===== src/rtl/delay_signed_vprog.sv =====
// Programmable-depth, stallable delay line for LENGTH signed channels with a
// shared valid flag; depth is retunable at run time up to MAX_DELAY.
module delay_signed_vprog #(
    parameter int WIDTH         = 16,
    parameter int LENGTH        = 4,
    parameter int MAX_DELAY     = 16,
    parameter int DEFAULT_DELAY = 1,
    parameter int DW            = $clog2(MAX_DELAY + 1)
) (
    input  logic                    clk,
    input  logic                    rst,
    input  logic                    en,
    input  logic signed [WIDTH-1:0] a [LENGTH],
    input  logic                    va,
    input  logic [DW-1:0]           delay,
    input  logic                    delay_ld,
    input  logic                    flush,
    output logic signed [WIDTH-1:0] c [LENGTH],
    output logic                    vc,
    output logic [DW-1:0]           cur_delay
);

    localparam logic [DW-1:0] MAX_D = DW'(MAX_DELAY);
    localparam logic [DW-1:0] DEF_D = DW'(DEFAULT_DELAY);

    logic signed [WIDTH-1:0] data [MAX_DELAY][LENGTH];
    logic [MAX_DELAY-1:0]    valid;
    logic [MAX_DELAY-1:0]    valid_nxt;
    logic [DW-1:0]           delay_clamped;

    always_comb begin
        if (delay == '0)
            delay_clamped = DW'(1);
        else if (delay > MAX_D)
            delay_clamped = MAX_D;
        else
            delay_clamped = delay;
    end

    // A load or flush kills everything already in flight, but the sample
    // entering on that same enabled edge keeps its valid bit.
    always_comb begin
        valid_nxt = valid;
        if (en) begin
            valid_nxt[0] = va;
            for (int unsigned k = 1; k < MAX_DELAY; k++)
                valid_nxt[k] = valid[k-1];
        end
        if (delay_ld || flush) begin
            for (int unsigned k = 1; k < MAX_DELAY; k++)
                valid_nxt[k] = 1'b0;
            if (!en)
                valid_nxt[0] = 1'b0;
        end
    end

    always_ff @(posedge clk) begin
        if (rst) begin
            for (int unsigned k = 0; k < MAX_DELAY; k++)
                for (int unsigned i = 0; i < LENGTH; i++)
                    data[k][i] <= '0;
            valid     <= '0;
            cur_delay <= DEF_D;
        end else begin
            if (en) begin
                for (int unsigned i = 0; i < LENGTH; i++)
                    data[0][i] <= a[i];
                for (int unsigned k = 1; k < MAX_DELAY; k++)
                    for (int unsigned i = 0; i < LENGTH; i++)
                        data[k][i] <= data[k-1][i];
            end
            valid <= valid_nxt;
            if (delay_ld)
                cur_delay <= delay_clamped;
        end
    end

    // Output tap is an unregistered mux; cur_delay is always 1..MAX_DELAY.
    always_comb begin
        vc = 1'b0;
        for (int unsigned i = 0; i < LENGTH; i++)
            c[i] = '0;
        for (int unsigned k = 0; k < MAX_DELAY; k++) begin
            if (cur_delay == DW'(k + 1)) begin
                vc = valid[k];
                for (int unsigned i = 0; i < LENGTH; i++)
                    c[i] = data[k][i];
            end
        end
    end

endmodule

===== config.mk =====
export PLATFORM = ihp-sg13g2
export DESIGN_NAME = delay_signed_vprog
export DESIGN_NICKNAME = d
export VERILOG_FILES = /design/src/rtl/delay_signed_vprog.sv
export SDC_FILE = /design/constraint.sdc
export NUM_CORES = 1
export LEC_CHECK = 0
export BUFFER_PORTS_ARGS = -buffer_cell sg13g2_buf_2
export CORE_UTILIZATION = 25
export DETAILED_ROUTE_END_ITERATION = 7
export PLACE_DENSITY = 0.4
export SLEW_MARGIN = 40
export SYNTH_ARGS = -nofsm -noshare
export SYNTH_HDL_FRONTEND = slang
export SYNTH_SLANG_ARGS = --single-unit

===== constraint.sdc =====
create_clock -name clk -period 1.5 [get_ports clk]
set_clock_uncertainty 0.2 [all_clocks]
set_input_delay 0.225 -clock clk [delete_from_list [all_inputs] [get_ports clk]]
set_output_delay 0.225 -clock clk [all_outputs]
set_load 0.02 [all_outputs]

==> impl_metrics.csv, run 1 <==
group,metric,value,unit
outcome,status,"finished, violations left",
outcome,violations,"max-fanout violations, negative setup slack",
power_and_ir_drop,seq_power_share,55.0,%
setup_path,cp_top_family,"buffers and inverters",
floorplanning,dieWidth,647.8,um
routing,num_vias,43400,
clock_tree,cts_root_buffer,"buf_16",
routing,drtIter0Drc,1809,
place,gp_congestion,0.4587,
grt,grt-ovfl-total,0,
setup_path,path_common_cell,"buf_8",
setup_path,cp_num_buf_inv,6,
sta,hold_viol,0,
finish,fillers,24200,
yosys,syn_inst,5557,
power_and_ir_drop,power_density,552.0,nW/um^2
setup_path,startpoint_type,"flop",
clock_tree,ctsLongestPathBuffers,4,
routing,routed_wl,246100,um
floorplanning,die_area,419600,sq um
floorplanning,rows,161,
yosys,syn_area,93870,sq um
finish,drive_gt1_share,13.00,%
yosys,yosysUniqueCellTypes,37,
clock_tree,clock_latency,0.44,ns
routing,drcViolationCount,0,
place,numPortBuffers,144,
yosys,ys_ff_latch,1045,
floorplanning,taps,0,
grt,gr-usage-all-layers,7.440,%
place,pre_cts_slack,-0.5400,ns
setup_path,worst-path-max-fanout,8,
grt,grt_max_degree,17,
sta,finalSetupViolations,92,
setup_path,r2r_end,"cur_delay[4]",
worst_hold_path,min-delay-start,"data[1][480]",
setup_path,r2r_setup_slack,0.18,ns
power_and_ir_drop,power_frac_comb,5.8,%
floorplanning,ios,145,
clock_tree,htreeDepth,5,
sta,worst_pin_slew,0.2923,ns
finish,n_antenna_cell,0,
sta,finalCriticalPeriod,2.330,ns
finish,area_growth_syn_to_layout,33.74,%
routing,viasPerCell,5.582,
floorplanning,core,372700,sq um
clock_tree,cts_buffers,180,
worst_hold_path,hold_path_end,"data[1][480]",
setup_path,max_stage_delay,0.24,ns
sta,relSlewSlack,88.34,%
yosys,ys_seq_area_share,54.54,%
sta,maxSlewViolCount,0,
power_and_ir_drop,ir_worst_vdd,0.02487,V
floorplanning,die_h,647.8,um
clock_tree,tritoncts,"done",
yosys,yosysWarnings,1,
setup_path,critPathSlowestCell,"dfrbpq_2",
setup_path,critPathKind,"reg -> out",
grt,grt_pass1_vias,45690,
power_and_ir_drop,power.total,69300,uW
grt,grt_first_pass_wirelength,357400,um
worst_hold_path,hold_path.class,"reg -> reg",
setup_path,required,1.07,ns
routing,firstDrtPassIters,4,
routing,detail-route-antenna-nets,0,
power_and_ir_drop,p_switching,11460,uW
setup_path,r2r_cells,5,
setup_path,path_cells,"buf_1 > nor2b_2 > buf_8 > and2_2 > buf_8 > buf_16 > a22oi_1 > and4_1 > nand4_1 > buf_2 > buf_8",
power_and_ir_drop,power.leakage,16.25,uW
sta,rsz0062_at_grt,"yes",
setup_path,r2r_start,"cur_delay[4]",
power_and_ir_drop,p_sw_share,16.54,%
floorplanning,initial_core_util,25.18,%
finish,post-route-util,33.68,%
job,maxCapViolations,0,
sta,finalSetupTns,-50.89,ns
place,dp_hpwl,187600,um
yosys,syn_avg_cell_area,16.89,sq um
finish,layout.nets,7848,
sta,max_clock_freq,429.1,MHz
sta,period_share,155.4,%
power_and_ir_drop,p_clk_share,39.2,%
clock_tree,clock_sinks,1045,
sta,postLayoutSetupSlackWorst,-0.8303,ns
power_and_ir_drop,p_int,57820,uW
sta,holdWs,0.09948,ns
sta,drv_fanout,1,
clock_tree,clk_pin_slew,0.02,ns
setup_path,cp.arrival,1.91,ns
grt,antenna_found_initial,0,
setup_path,crit_path_end_kind,"output pin",
worst_hold_path,whs_path_depth,2,
routing,wire_per_inst,31.65,um
yosys,synth-main-ff-cell,"dfrbpq_1",
## tightest hold or removal path, cell delays in order, from the launching register on
cell,delay (ns)
dfrbpq_1,0.18
nand2b_1,0.04
a21oi_1,0.05
## per-stage QoR
step | cells | area, sq um
after global routing | 7775 | 125500
after CTS | 7718 | 123300
after global placement | 7334 | 109900
after floorplan | 6601 | 101800
after detailed placement | 7345 | 110000
final | 7775 | 125500
## registers in the layout, summed over array words and instances, names as in the netlist
name and cells:
cur_delay 5, data 1024, valid 16
## cells in the mapped netlist, drive strengths merged (9+ instances only)
| master | instances | area, sq um |
|---|---|---|
| a221oi | 18 | 261.3 |
| nand2 | 1074 | 7802 |
| a21oi | 1065 | 9662 |
| nor2 | 58 | 439.1 |
| and4 | 24 | 348.4 |
| inv | 9 | 52.62 |
| and2 | 25 | 228.6 |
| nand4 | 93 | 1012 |
| dfrbpq | 1045 | 51190 |
| and3 | 17 | 215.9 |
| mux2 | 80 | 1452 |
| nor3 | 18 | 235.9 |
| nor2b | 24 | 221.4 |
| or2 | 29 | 263.1 |
| a22oi | 417 | 4524 |
| buf | 500 | 6174 |
| nand2b | 1037 | 9413 |
## routing by layer
layer   GRT usage [%]  wire length (um)
Metal4        0.02914              2345
Metal2          17.11            128300
Metal5              0                 0
Metal3          12.92            115400
## layout by cell type (no fill, tap or decap), types with 6 or more instances in the layout
master         Yosys  layout
nand2_1         1072    1065
a21oi_1         1065    1065
tiehi              1    1045
dfrbpq_1        1045    1040
nand2b_1        1036    1033
buf_1             95     594
a22oi_1          417     417
buf_2            270     292
buf_16            14     290
buf_8             71     283
dlygate4sd3_1      0     128
nand4_1           93      93
buf_4             50      87
mux2_1            80      80
nor2_1            53      47
and4_1            24      24
and2_1            24      22
or2_1             29      22
nor2b_1           23      20
a221oi_1          18      18
and3_1            17      17
nor3_2            10      11
nor2_2             5      11
nand2_2            2       9
o21ai_1            8       8
or2_2              0       7
inv_1              7       7
nor3_1             8       7
nand3_1            6       6
## worst max path at each step
stage | startpoint | endpoint | slack, ns | cells after the start
floorplan | cur_delay[4] | c[10] | -0.08 | 10
global placement | cur_delay[0] | c[38] | -0.54 | 11
detailed placement | cur_delay[0] | c[38] | -0.54 | 11
CTS | cur_delay[3] | c[38] | -1.01 | 9
global route | cur_delay[1] | c[32] | -1.11 | 8
finish | cur_delay[1] | c[14] | -0.83 | 11
## cell families (layout without fill, tap and decap cells)
group | after synthesis | in the layout | share of synthesized area [%]
AND/OR/NAND/NOR | 2409 | 2409 | 21.62
AO/OA/AOI/OAI | 1509 | 1509 | 15.48
flip-flops | 1045 | 1045 | 54.54
buffers and inverters | 509 | 1683 | 6.635
multiplexers | 84 | 84 | 1.709
other | 1 | 1045 | 0.007733
## area by class of cell
class                           instances  area (sq um)  share of cell area [%]
Tie cell                             1045          7584                   6.041
Multi-Input combinational cell       4002         36550                   29.12
Timing Repair Buffer                 1490         21820                   17.38
Sequential cell                      1045         51200                   40.79
Inverter                                9         56.25                 0.04480
Clock buffer                          184          8324                   6.631
## what timing repair did
| item | in CTS | in global routing |
|---|---|---|
| pin swaps | 107 | 156 |
| gates resized for setup | 236 | 166 |
| hold buffers | 128 | 3 |
| endpoints found under the setup margin | 70 | 97 |
| setup buffers | 65 | 68 |
| hold endpoints to repair | 204 | 106 |
## power groups by stage
stage                     registers, uW  clock network (uW)  logic, uW
after floorplan                   38400                   0       2000
after global placement            38400                   0       3410
after detailed placement          38400                   0       3420
after CTS                         38100               27700       3860
after global routing              38100               28800       4370
final                             38100               27200       3990
Note: power is estimated with default switching activity, not from simulation.
==> inputs of run 2 (changes only) <==
--- a/config.mk
+++ b/config.mk
@@ -9,7 +9,6 @@
 export CORE_UTILIZATION = 25
 export DETAILED_ROUTE_END_ITERATION = 7
 export PLACE_DENSITY = 0.4
-export SLEW_MARGIN = 40
 export SYNTH_ARGS = -nofsm -noshare
 export SYNTH_HDL_FRONTEND = slang
 export SYNTH_SLANG_ARGS = --single-unit
==> constraint.sdc (replaced) <==
create_clock -name clk -period 1.5 [get_ports clk]
set_clock_uncertainty 0.2 [all_clocks]
set_input_delay 0.225 -clock clk [delete_from_list [all_inputs] [get_ports clk]]
set_output_delay 0.225 -clock clk [all_outputs]
set_load 0.05 [all_outputs]
==> impl_metrics.csv, run 2 (same netlist as run 1, synthesis figures left out) <==
group,metric,value,unit
floorplanning,die_h,647.8,um
sta,relSlewSlack,85.47,%
grt,grt_pass1_vias,45700,
routing,metal3_length,116400,um
floorplanning,taps,0,
routing,viasPerCell,5.632,
finish,n_antenna_cell,0,
clock_tree,tritoncts,"done",
routing,drcViolationCount,0,
clock_tree,cts_root_buffer,"buf_16",
place,dp_hpwl,191100,um
clock_tree,clk_pin_slew,0.03,ns
routing,routed_wl,249500,um
finish,layout.nets,7856,
setup_path,cp.arrival,1.93,ns
finish,top_register,"data",
sta,finalSetupViolations,96,
power_and_ir_drop,ir_worst_vdd,0.04167,V
finish,instances_no_fill,7783,
finish,final_cell_mix,"nand2_1, a21oi_1, tiehi, dfrbpq_1, nand2b_1",
grt,grt_first_pass_wirelength,359100,um
power_and_ir_drop,power.leakage,16.24,uW
place,gp_congestion,0.4595,
finish,final_common_cell,"nand2_1",
floorplanning,ios,145,
grt,grt_max_degree,17,
power_and_ir_drop,power_density,550.8,nW/um^2
routing,wl_metal4,3001,um
routing,num_vias,43830,
sta,finalSetupTns,-51.89,ns
sta,drv_fanout,1,
clock_tree,ctsLongestPathBuffers,4,
clock_tree,htreeDepth,5,
sta,finalCriticalPeriod,2.358,ns
floorplanning,initial_core_util,25.18,%
finish,largest_registers,"data x1024, valid x16, cur_delay x5",
sta,hold_viol,0,
setup_path,critPathKind,"reg -> out",
place,post-place-cells,7392,
grt,gr-usage-all-layers,7.503,%
grt,grt-ovfl-total,0,
floorplanning,rows,161,
sta,worst_pin_slew,0.3644,ns
job,maxCapViolations,0,
clock_tree,cts_buffers,180,
sta,max_clock_freq,424.0,MHz
routing,wire_per_inst,32.06,um
sta,holdWs,0.09944,ns
grt,antenna_found_initial,0,
setup_path,r2r_setup_slack,0.17,ns
setup_path,startpoint_type,"flop",
clock_tree,clock_latency,0.44,ns
place,numPortBuffers,144,
sta,maxSlewViolCount,0,
sta,period_share,157.2,%
clock_tree,clock_sinks,1045,
routing,firstDrtPassIters,5,
setup_path,crit_path_end_kind,"output pin",
finish,fillers,24140,
setup_path,required,1.07,ns
finish,area_growth_syn_to_layout,34.22,%
finish,largest_reg_flops,1024,
sta,postLayoutSetupSlackWorst,-0.8584,ns
routing,detail-route-antenna-nets,0,
routing,drtIter0Drc,1754,
floorplanning,die_area,419600,sq um
outcome,status,"finished, violations left",
finish,drive_gt1_share,13.90,%
floorplanning,dieWidth,647.8,um
setup_path,worst-path-max-fanout,6,
sta,rsz0062_at_grt,"yes",
routing,drt-metal2-wl,130100,um
outcome,violations,"max-fanout violations, negative setup slack",
worst_hold_path,hold_path.class,"reg -> reg",
floorplanning,core,372700,sq um
==> run 2: changes by cell type in the layout (fill, tap and decap cells not counted), sizes merged <==
cell         before   now
dlygate4sd3     128   109
buf            1546  1573
==> run 2: cell type report <==
type	instances	area, sq um	area share [%]
Tie cell	1045	7584	6.019
Sequential cell	1045	51200	40.64
Inverter	9	54.43	0.04320
Clock buffer	184	8324	6.607
Timing Repair Buffer	1498	22230	17.65
Multi-Input combinational cell	4002	36600	29.05
==> run 2: stage by stage <==
stage	utilization, %	total power (uW)	setup WS (ns)	instance area [sq um]
4_1_cts	33.32	69800	-1.065	124200
5_1_grt	33.80	71390	-1.152	126000
3_3_place_gp	29.74	42040	-0.6538	110900
2_1_floorplan	-	40460	-0.3873	101900
6_report	33.80	69400	-0.8584	126000
3_5_place_dp	29.77	42050	-0.6521	111000
==> run 2: worst max-delay path: stages (launching register included) <==
cell and delay [ns]:
dfrbpq_2 0.22, or2_2 0.14, buf_2 0.09, buf_1 0.07, nor3_2 0.05, buf_8 0.10, buf_16 0.08, a22oi_1 0.09
and4_1 0.16, nand3_1 0.30, buf_8 0.18
==> run 2: routing by layer <==
metal	share of wire, %	up-vias	GRT usage (%)
Metal5	0	-	0
Metal2	52	20160	17.42
Metal3	47	413	12.92
Metal1	-	23260	-
Metal4	1.2	0	0.0009715
==> run 2: timing repair <==
| item | 4_1_cts | 5_1_grt |
|---|---|---|
| hold buffers | 103 | 8 |
| setup buffers | 70 | 50 |
| gates cloned | 0 | 0 |
| pin swaps | 76 | 126 |
| endpoints found under the setup margin | 70 | 139 |
| endpoints found under the hold margin | 126 | 12 |
| resized for setup | 301 | 152 |
==> run 2: worst paths after layout <==
check,to,cells past startpoint,from
worst min register to register,data[0][477],2,data[0][413]
worst min-delay path,data[0][477],2,data[0][413]
worst max-delay path,c[4],10,cur_delay[0]
worst max register to register,valid[0],5,valid[0]
==> run 2: report_power, final <==
group	switching, uW	total (uW)	internal [uW]
clock network	9310	27100	17800
logic	2070	4150	2080
registers	130	38100	38000
total	11500	69400	57900
